$ cat src/rtl/tt_chk_pkg.sv
`default_nettype none
// ============================================================================
// Module      : tt_chk_pkg
// Description : Shared constants and types for the truth-table sweep checker.
//               N_IN    - netlist input count
//               TT_BITS - golden table depth (2^N_IN)
//               CNT_W   - width of the result counters (holds 0..TT_BITS)
//               tt_state_e - checker state encoding
// Revision    : 1.0 - initial release
// ============================================================================
package tt_chk_pkg;

  localparam int N_IN    = 8;
  localparam int TT_BITS = 1 << N_IN;
  localparam int CNT_W   = N_IN + 1;

  typedef enum logic [1:0] {
    IDLE  = 2'd0,
    LOAD  = 2'd1,
    SWEEP = 2'd2,
    DONE  = 2'd3
  } tt_state_e;

endpackage : tt_chk_pkg
`default_nettype wire

$ cat src/rtl/tt_gold_store.sv
`default_nettype none
// ============================================================================
// Module      : tt_gold_store
// Description : Golden truth-table storage. One bit per minterm, written by
//               index during load, read combinationally by index during sweep.
//               Contents are deliberately not reset: a fresh load always
//               precedes any sweep, so reset flops would add nothing.
// Ports       : clk    - clock, rising edge
//               wr_en  - write strobe
//               wr_idx - write minterm index
//               wr_bit - golden bit to store
//               rd_idx - read minterm index
//               rd_bit - stored golden bit at rd_idx
// Revision    : 1.0 - initial release
// ============================================================================
module tt_gold_store
  import tt_chk_pkg::*;
(
  input  logic            clk,
  input  logic            wr_en,
  input  logic [N_IN-1:0] wr_idx,
  input  logic            wr_bit,
  input  logic [N_IN-1:0] rd_idx,
  output logic            rd_bit
);

  logic [TT_BITS-1:0] r_table;

  always_ff @(posedge clk) begin
    if (wr_en) begin
      r_table[wr_idx] <= wr_bit;
    end
  end

  assign rd_bit = r_table[rd_idx];

endmodule : tt_gold_store
`default_nettype wire

$ cat config.mk
export PLATFORM = asap7
export DESIGN_NAME = tt_gold_store
export DESIGN_NICKNAME = d
export VERILOG_FILES = /design/src/rtl/tt_chk_pkg.sv /design/src/rtl/tt_gold_store.sv
export SDC_FILE = /design/constraint.sdc
export NUM_CORES = 1
export LEC_CHECK = 0
export BUFFER_PORTS_ARGS = -buffer_cell BUFx4_ASAP7_75t_R
export CAP_MARGIN = 20
export CORE_UTILIZATION = 45
export CORNER = TC
export CTS_CLUSTER_SIZE = 12
export DETAILED_ROUTE_END_ITERATION = 10
export SYNTH_ARGS = -nofsm -noshare
export SYNTH_HDL_FRONTEND = slang
export SYNTH_SLANG_ARGS = --single-unit
$ cat constraint.sdc
# times in ps, capacitances in fF
create_clock -name clk -period 400 [get_ports clk]
set_input_delay 20 -clock clk [delete_from_list [all_inputs] [get_ports clk]]
set_output_delay 20 -clock clk [all_outputs]
set_load 1 [all_outputs]
# --- After elaboration in Yosys (flattened, before gate mapping) ---
# Cells that the tools add are included.
word_totals:
  reg_bits: 256
  in_bits: 19
op_classes:
  magnitude_cmp: 3
  n_mux: 5
  reduce_logical: 1
op_table:
  columns: ["cell", "n"]
  rows:
  - ["$bwmux 256", 1]
  - ["$lt 8x9->1 const B", 2]
  - ["$bmux 1 s8", 1]
  - ["$demux 1 s8", 1]
  - ["$ge 8x1->1 const B", 1]
  - ["$mux 1", 2]
  - ["$logic_and 1x1->1", 1]

# --- Depth between registers and ports, before layout ---
# Gate-level depths: netlist of the first run.
logic_depth:
  depth_word: 5
  mapped_depth: 10

# --- Worst setup path after synthesis of the first run ---
# OpenSTA, ideal clock, no wires.
synth_path:
  kind: "input-to-output"
  startpoint: "input port rd_idx[2]"
  endpoint: "output port rd_bit"
  arrival_time_ps: 277.0
  t_required_ps: 380.0
  slack_ps: 103.0
  stages: 9
  path_buffers: 2
  cell_sequence: "BUFx6f -> INVx5 -> AND2x4 -> BUFx3 -> OA211x2 -> OR4x1 -> AO33x2 -> OA211x2 -> OR4x1"
synth_between:
  elab_chain_len: 2
synth_lines:
  columns: ["item", "line_no", "source"]
  rows:
  - ["start: declaration", "tt_gold_store.sv:23", "input logic [N_IN-1:0] rd_idx,"]
  - ["$bmux 1 s8", "tt_gold_store.sv:35", "assign rd_bit = r_table[rd_idx];"]
  - ["$mux 1 (implied by the code)", "tt_gold_store.sv:35", null]
  - ["end: declaration", "tt_gold_store.sv:24", "output logic rd_bit"]
# Every way passes these cells. The select of a mux whose other input is x is not followed.

# --- Worst setup path after layout of the first run ---
layout_path:
  startpoint: "register r_table[141]"
  endpoint: "output port rd_bit"
layout_between:
  elab_chain_len: 2
layout_lines:
  columns: ["item", "line_no", "source"]
  rows:
  - ["start: declaration", "tt_gold_store.sv:27", "logic [TT_BITS-1:0] r_table;"]
  - ["start signal: indexed assignment", "tt_gold_store.sv:31", "r_table[wr_idx] <= wr_bit;"]
  - ["$bmux 1 s8", "tt_gold_store.sv:35", null]
  - ["$mux 1 (implied by the code)", "tt_gold_store.sv:35", null]
# Every way passes these cells. The select of a mux whose other input is x is not followed.

==> results.cfg, run 1 <==
[detailed_routing]
m4_wirelength_microns = 314
routed_via_density = 7.97
final_routed_wire_length_divided_by_cell_count_microns = 2.59
drt_iter0_drc = 385
detailroute.wirelength.m3_microns = 2230
via_count = 14300
ant_nets = 0
drc = 0
drtPass1Iterations = 4
m2_length_microns = 2040
wl_microns = 4660

[timing]
setup_total_negative_slack_ps = -23.9
rsz0062_at_grt = yes
final-max-slew-violation-count = 0
final_period_minus_worst_setup_slack_ps = 424
final_hold_viol_count = 0
tightest_slew_ps = 195
max_freq_mhz = 2360
timing.clock.skew_ps = 0
fin_hold_ws_ps = 3.36
final.setup.worst_slack_ps = -23.9
period_share_pct = 106
max-slew-margin-rel_pct = 39.0
timing.final.setup_violations = 1

[layout]
final_area_sq_um = 214
utilization_pct = 46.8
fillCellCount = 2325
max_flop_register = r_table
antenna-diode-count = 0
largest_register_ffs = 256
finish.net_count = 1660
final_layout_size_suffix_gt1_share_pct = 27.8
areaGrowthSynthToFinish_pct = 3.08
largest_regs = r_table x256

[pwr]
power.share.sequential_pct = 48.2
netSwitchingPower_w = 0.000464
cellPowerDensity_nw_per_um2 = 8660
share_comb_of_total_power_pct = 14.0
power.switching_fraction_pct = 25.1
internal-power_w = 0.00139
worst_ir_drop_vdd_mv = 4.41
power_frac_clock_pct = 37.9
power.static_leakage_nw = 200

[synthesis]
async_flop_share_pct = 0
postSynth.topFlopCell = DFFHQNx1
cells_after_synth = 1710
synthesis.area_sq_um = 207
post_synth_main_area_contributors = DFFHQNx1 36%, AND3x1 12%, AOI21x1 8.9%, NAND2x1 8.1%, OR2x2 7.3%
postSynthRegisterBits = 256
yosysTopAreaCell = DFFHQNx1
yosysMostFrequentCell = AND3x1
yosys.cell_types.count = 30
yosysSeqAreaShare_pct = 36.0
synthTopCellsByCount = 273 x AND3x1, 256 x DFFHQNx1, 192 x NAND2x1
synth_top_area_share_pct = 36.0
avgSynthCellArea_sq_um = 0.121
yosysWarnings = 1
mappedNetlistNets = 1729

[run_status]
violations = setup timing
run_status = finished, violations left

[worst_setup_path]
crit_path_end_kind = output port
critical_path.max_stage_delay_ps = 58
critical_path_required_ps = 380
path_cells = NAND2x1 > OA211x2 > OA21x2 > OR4x1 > AO33x2 > OA211x2 > OR4x1 > BUFx4f
worst_setup_path_class = register to output port
critical_path.slowest_cell = DFFHQNx1
critical_path_buf_inv_count = 1
worst_ep_arrival_time_ps = 404
reg2reg_slack_ps = 272
worstSetupStartpointType = register
crit_family = compound AO/OA/AOI/OAI gates
path_max_fanout = 2

[flow_run]
cap_viol_max_count = 0

[floorplanning]
die_h_microns = 23.5
row_count = 79
i_o_pin_cnt = 20
initial_utilization_pct = 45.4
die_x_microns = 23.5
overall_die_area_sq_um = 550
coreArea_sq_um = 456

[global_route]
first_global_vias = 12400
grt_first_pass_wirelength_microns = 7020
grt_start_max_net_pins = 66
grt.total_usage_pct = 9.94
grt-ovfl-total = 0

[cts]
clk_pin_slew_worst_paths_ps = 13
numCtsBuffers = 25
cts_sinks = 256
tritoncts = done
clock_tree.buffer_depth = 3
ctsHtreeMaxLevel = 1
ctsRootBufferMaster = BUFx8
clkLatencyLatePin_ps = 95

[placed_design]
dpl_worst_slack_ps = 22.2
portBuffers = 19
placed_area_sq_um = 205
gp_congestion = 0.554
place_hpwl_microns = 2860

[hold_path]
type_of_the_tightest_min_delay_check = input port to register
[area by class of cell]
| type | instances | area [sq um] | share of cell area (%) |
|---|---|---|---|
| clock buffer | 25 | 7.58 | 3.55 |
| clock inverter | 2 | 0.467 | 0.218 |
| inverter | 113 | 5.03 | 2.35 |
| multi-input combinational | 1164 | 113 | 52.8 |
| sequential | 256 | 74.6 | 34.9 |
| tap | 158 | 4.61 | 2.16 |
| timing repair buffer | 81 | 8.60 | 4.03 |
[cells by family after synthesis]
| family | synth area share (%) |
|---|---|
| flops | 36.0 |
| compound gates | 23.9 |
| buf+inv | 9.60 |
| simple gates | 30.4 |
[worst reg2reg max path: stages (launching register included)]
cell      delay, ps
DFFHQNx1         57
BUFx3            25
AOI21x1          11
OR2x2            25
[per-stage QoR]
step | power [W] | cells
final | 0.00185 | 1799
after global routing | 0.00190 | 1799
after CTS | 0.00186 | 1795
after detailed placement | 0.00116 | 1760
after global placement | 0.00116 | 1760
after floorplan | 0.00114 | 1710
[layout by cell type, fill, tap and decap left out, types with 6 or more instances in the layout]
cell,n
AND3x1,273
DFFHQNx1,256
NAND2x1,192
OR2x2,173
AOI21x1,158
AO21x1,128
INVx1,110
OA211x2,96
BUFx3,43
AND2x2,37
OA21x2,24
BUFx16f,22
BUFx6f,19
NOR2x1,17
OR4x1,17
BUFx4,16
OAI21x1,10
AOI211x1,8
AO221x1,8
AO33x2,6
[power by group through the flow]
stage	registers (W)	clock network, W	logic [W]
2_1_floorplan	0.000907	0	0.000230
3_3_place_gp	0.000911	0	0.000251
3_5_place_dp	0.000911	0	0.000253
4_1_cts	0.000892	0.000706	0.000257
5_1_grt	0.000893	0.000732	0.000271
6_report	0.000891	0.000701	0.000258
[final timing paths]
kind	startpoint	endpoint	depth (start not counted)
worst max-delay path	r_table[141]	rd_bit	8
worst min-delay path	wr_bit	r_table[201]	3
worst max register to register	r_table[189]	r_table[189]	3
worst min register to register	r_table[168]	r_table[168]	2
[routing by layer]
layer  up-vias  global-route usage (%)  share of wire, %
M7           -                       0                 0
M6           0                       0                 0
M5           0                    1.21               1.7
M4          60                    1.44               6.7
M3         598                    19.8                48
M2        8050                    25.8                44
M1        5628                       -                 -
[timing repair]
action / CTS / global route
hold buffers: 0 / 0
pin swaps: 14 / 6
hold endpoints to repair: 0 / 0
setup buffers: 8 / 4
setup endpoints to repair: 1 / 1
gates resized for setup: 1 / 0
No activity file was read; power rests on OpenSTA's default activity.
==> inputs of run 2 (changes only) <==
- clock period: 400 -> 415 ps (I/O delays scaled with it)
==> results.cfg, run 2 (synthesis gave the netlist of run 1 again) <==
[pwr]
internal-power_w = 0.00134
power_frac_clock_pct = 37.8
share_comb_of_total_power_pct = 14.0
power.static_leakage_nw = 198
power.share.sequential_pct = 48.2
worst_ir_drop_vdd_mv = 4.96
power.switching_fraction_pct = 25.0
cellPowerDensity_nw_per_um2 = 8360
netSwitchingPower_w = 0.000446

[cts]
clkLatencyLatePin_ps = 92
ctsRootBufferMaster = BUFx8
cts_sinks = 256
clock_tree.buffer_depth = 3
cts_hold_repair.buffers = 0
tritoncts = done
ctsHtreeMaxLevel = 1
numCtsBuffers = 25
clk_pin_slew_worst_paths_ps = 13

[timing]
final.setup.worst_slack_ps = -9.91
setup_total_negative_slack_ps = -9.91
final_hold_viol_count = 0
rsz0062_at_grt = yes
tightest_slew_ps = 232
final_period_minus_worst_setup_slack_ps = 425
timing.final.setup_violations = 1
max-slew-margin-rel_pct = 27.4
max_freq_mhz = 2350
timing.clock.skew_ps = 0
period_share_pct = 102
final-max-slew-violation-count = 0

[worst_setup_path]
crit_path_end_kind = output port
worstSetupStartpointType = register
critical_path.slowest_cell = DFFHQNx1
reg2reg_slack_ps = 286
critical_path_required_ps = 394
worst_ep_arrival_time_ps = 404
critical_path.max_stage_delay_ps = 60
path_max_fanout = 2
path_cells = NAND2x1 > OA211x2 > OA21x2 > OR4x1 > AO33x2 > OA211x2 > OR4x1 > BUFx4f
worst_setup_path_class = register to output port

[layout]
largest_regs = r_table x256
layout.cells.most_common_list = 273 x AND3x1, 256 x DFFHQNx1, 192 x NAND2x1
max_flop_register = r_table
finish.net_count = 1657
post_layout_cell_count = 1796
areaGrowthSynthToFinish_pct = 2.84
utilization_pct = 46.7
largest_register_ffs = 256
final_layout_size_suffix_gt1_share_pct = 27.7
final_common_cell = AND3x1
antenna-diode-count = 0

[run_status]
run_status = finished, violations left
violations = setup timing

[detailed_routing]
via_count = 14400
final_routed_wire_length_divided_by_cell_count_microns = 2.57
routed_via_density = 8.01
drt_iter0_drc = 384
drc = 0
wl_microns = 4610
ant_nets = 0
drtPass1Iterations = 4

[placed_design]
dpl_worst_slack_ps = 37.4
portBuffers = 19
place_hpwl_microns = 2760
placed_cells = 1756
gp_congestion = 0.562

[floorplanning]
row_count = 79
i_o_pin_cnt = 20
die_h_microns = 23.5
coreArea_sq_um = 456
overall_die_area_sq_um = 550
initial_utilization_pct = 45.4
die_x_microns = 23.5

[global_route]
grt_start_max_net_pins = 78
grt-ovfl-total = 0
first_global_vias = 12300
grt_first_pass_wirelength_microns = 6930
grt.total_usage_pct = 9.78

[hold_path]
type_of_the_tightest_min_delay_check = input port to register

[flow_run]
cap_viol_max_count = 0
==> run 2: area by class of cell <==
type / count / area [sq um]
Clock buffer: 25 / 7.58
Sequential cell: 256 / 74.6
Timing Repair Buffer: 78 / 8.11
Multi-Input combinational cell: 1164 / 113
Fill cell: 2259 / 243
Tap cell: 158 / 4.61
Clock inverter: 2 / 0.467
Inverter: 113 / 5.03
==> run 2: critical path: cells and delay by family (launching register included) <==
family,cells,cell delay (ps)
compound gates,4,135
simple gates,3,93
flops,1,60
buf+inv,1,22
==> run 2: final timing paths <==
check,from,end,depth (start not counted)
worst max register to register,r_table[21],r_table[21],3
worst min-delay path,wr_bit,r_table[240],3
worst max-delay path,r_table[23],rd_bit,8
worst min register to register,r_table[110],r_table[110],2
==> run 2: per-stage QoR <==
step	power (W)	hold WS [ps]	area, sq um
2_1_floorplan	0.00110	63.6	207
3_3_place_gp	0.00112	64.8	204
4_1_cts	0.00179	3.61	213
5_1_grt	0.00183	1.45	213
6_report	0.00178	2.42	213
3_5_place_dp	0.00112	64.9	204
==> run 2: power by group through the flow <==
stage,combinational (W),sequential (W),clock (W)
6_report,0.000249,0.000859,0.000674
5_1_grt,0.000261,0.000861,0.000704
4_1_cts,0.000249,0.000859,0.000681
3_5_place_dp,0.000244,0.000879,0
3_3_place_gp,0.000242,0.000879,0
2_1_floorplan,0.000222,0.000875,0
==> run 2: repair_timing <==
item / in CTS / in global routing
resized for setup: 1 / 0
setup buffers: 13 / 0
pin swaps: 17 / 0
setup endpoints to repair: 1 / 1
==> run 2: metal layers <==
layer | track usage (%) | vias up | routed length [microns] | part of all wire [%]
M2 | 25.6 | 8059 | 2030 | 44
M5 | 1.40 | 0 | 88 | 1.9
M3 | 19.3 | 637 | 2180 | 47
M4 | 1.31 | 59 | 311 | 6.7
M7 | 0 | - | 0 | 0
M6 | 0 | 0 | 0 | 0
M1 | - | 5622 | - | -
==> inputs of run 3 (changes only) <==
--- a/config.mk
+++ b/config.mk
@@ -9,2 +9,4 @@
 export CAP_MARGIN = 20
+export CELL_PAD_IN_SITES_DETAIL_PLACEMENT = 1
+export CELL_PAD_IN_SITES_GLOBAL_PLACEMENT = 1
 export CORE_UTILIZATION = 45
@@ -13,2 +15,3 @@
 export DETAILED_ROUTE_END_ITERATION = 10
+export PLACE_DENSITY_LB_ADDON = 0.1
 export SYNTH_ARGS = -nofsm -noshare
==> constraint.sdc (replaced) <==
# times in ps, capacitances in fF
create_clock -name clk -period 415 [get_ports clk]
set_input_delay 62.25 -clock clk [delete_from_list [all_inputs] [get_ports clk]]
set_output_delay 62.25 -clock clk [all_outputs]
set_load 1 [all_outputs]
==> results.cfg, run 3 (synthesis gave the netlist of run 1 again) <==
[worst_setup_path]
critical_path_required_ps = 353
worst_setup_path_class = register to output port
crit_path_end_kind = output port
worstSetupStartpointType = register
path_max_fanout = 2
worst_ep_arrival_time_ps = 403

[pwr]
power_total_w = 0.00179
cellPowerDensity_nw_per_um2 = 8240
power.static_leakage_nw = 204
worst_ir_drop_vdd_mv = 4.69

[detailed_routing]
wl_microns = 4820
drt_iter0_drc = 355
drc = 0
ant_nets = 0
final_routed_wire_length_divided_by_cell_count_microns = 2.64
routed_via_density = 7.96
via_count = 14600
drtPass1Iterations = 4

[placed_design]
dpl_worst_slack_ps = -34.7
placed_area_sq_um = 208
gp_congestion = 0.556
portBuffers = 19
place_hpwl_microns = 3050

[timing]
period_share_pct = 112
final_period_minus_worst_setup_slack_ps = 465
tightest_slew_ps = 188
max_freq_mhz = 2150
timing.clock.skew_ps = 0
final-max-slew-violation-count = 0
final.setup.worst_slack_ps = -50.2
max-slew-margin-rel_pct = 41.4
setup_total_negative_slack_ps = -50.2
final_hold_viol_count = 0
rsz0062_at_grt = yes
timing.final.setup_violations = 1

[layout]
layout.cells.most_common_list = 273 x AND3x1, 256 x DFFHQNx1, 192 x NAND2x1
fillCellCount = 2976
max_flop_register = r_table
utilization_pct = 47.5
final_layout_size_suffix_gt1_share_pct = 29.1
final_common_cell = AND3x1
areaGrowthSynthToFinish_pct = 4.61
largest_regs = r_table x256
antenna-diode-count = 0
largest_register_ffs = 256
finish.net_count = 1690
final_area_sq_um = 217

[flow_run]
cap_viol_max_count = 0

[cts]
ctsRootBufferMaster = BUFx8
cts_sinks = 256
clkLatencyLatePin_ps = 92
numCtsBuffers = 25
clk_pin_slew_worst_paths_ps = 12
ctsHtreeMaxLevel = 1
clock_tree.buffer_depth = 3
tritoncts = done
cts_hold_repair.buffers = 0

[floorplanning]
i_o_pin_cnt = 20
overall_die_area_sq_um = 550
die_h_microns = 23.5
coreArea_sq_um = 456
row_count = 79
die_x_microns = 23.5
initial_utilization_pct = 45.4

[run_status]
run_status = finished, violations left
violations = setup timing

[global_route]
grt_first_pass_wirelength_microns = 7350
grt_start_max_net_pins = 64
first_global_vias = 13300
grt.total_usage_pct = 10.3
grt-ovfl-total = 0

[hold_path]
type_of_the_tightest_min_delay_check = input port to register
## run 3: per-layer routing
metal	global-route usage, %	part of all wire [%]	up-vias	wire, microns
M7	0	0	-	0
M2	25.9	44	8320	2120
M5	1.38	1.5	2	72
M1	-	-	5687	-
M6	0	0	0	0
M4	1.20	5.1	60	246
M3	21.5	49	490	2390
## run 3: final timing paths
check	from	to	slack, ps	cells past startpoint
worst max-delay path	r_table[31]	rd_bit	-50	8
worst min-delay path	wr_bit	r_table[233]	45	3
worst max register to register	r_table[21]	r_table[21]	274	4
worst min register to register	r_table[236]	r_table[236]	66	2
## run 3: critical path, stage by stage, from the launching register on
cell      delay [ps]
DFFHQNx1          58
NAND2x1           11
OA211x2           39
OA21x2            25
OR4x1             36
AO33x2            42
OA211x2           32
OR4x1             44
BUFx4f            22
## run 3: stage by stage
step	cells	hold slack (ps)
2_1_floorplan	1710	63.6
3_3_place_gp	1786	64.9
3_5_place_dp	1786	65.1
4_1_cts	1823	44.0
5_1_grt	1828	48.4
6_report	1828	44.7
## run 3: cell type report
class	count	area [sq um]	share of cell area (%)
multi-input cells	1164	113	52.0
flip-flops and latches	256	74.6	34.4
inverters	113	5.03	2.32
clock inverters	1	0.321	0.148
repair buffers	111	11.9	5.50
well taps	158	4.61	2.12
clock buffers	25	7.58	3.50
## run 3: where the power goes
part	internal (W)	switching, W
clock	0.000387	0.000281
sequential	0.000822	0.0000363
combinational	0.000132	0.000128
## run 3: timing repair
action,4_1_cts,5_1_grt
gates cloned,0,0
setup endpoints to repair,1,1
pin swaps,8,12
setup buffers,11,5
gates resized for setup,1,0
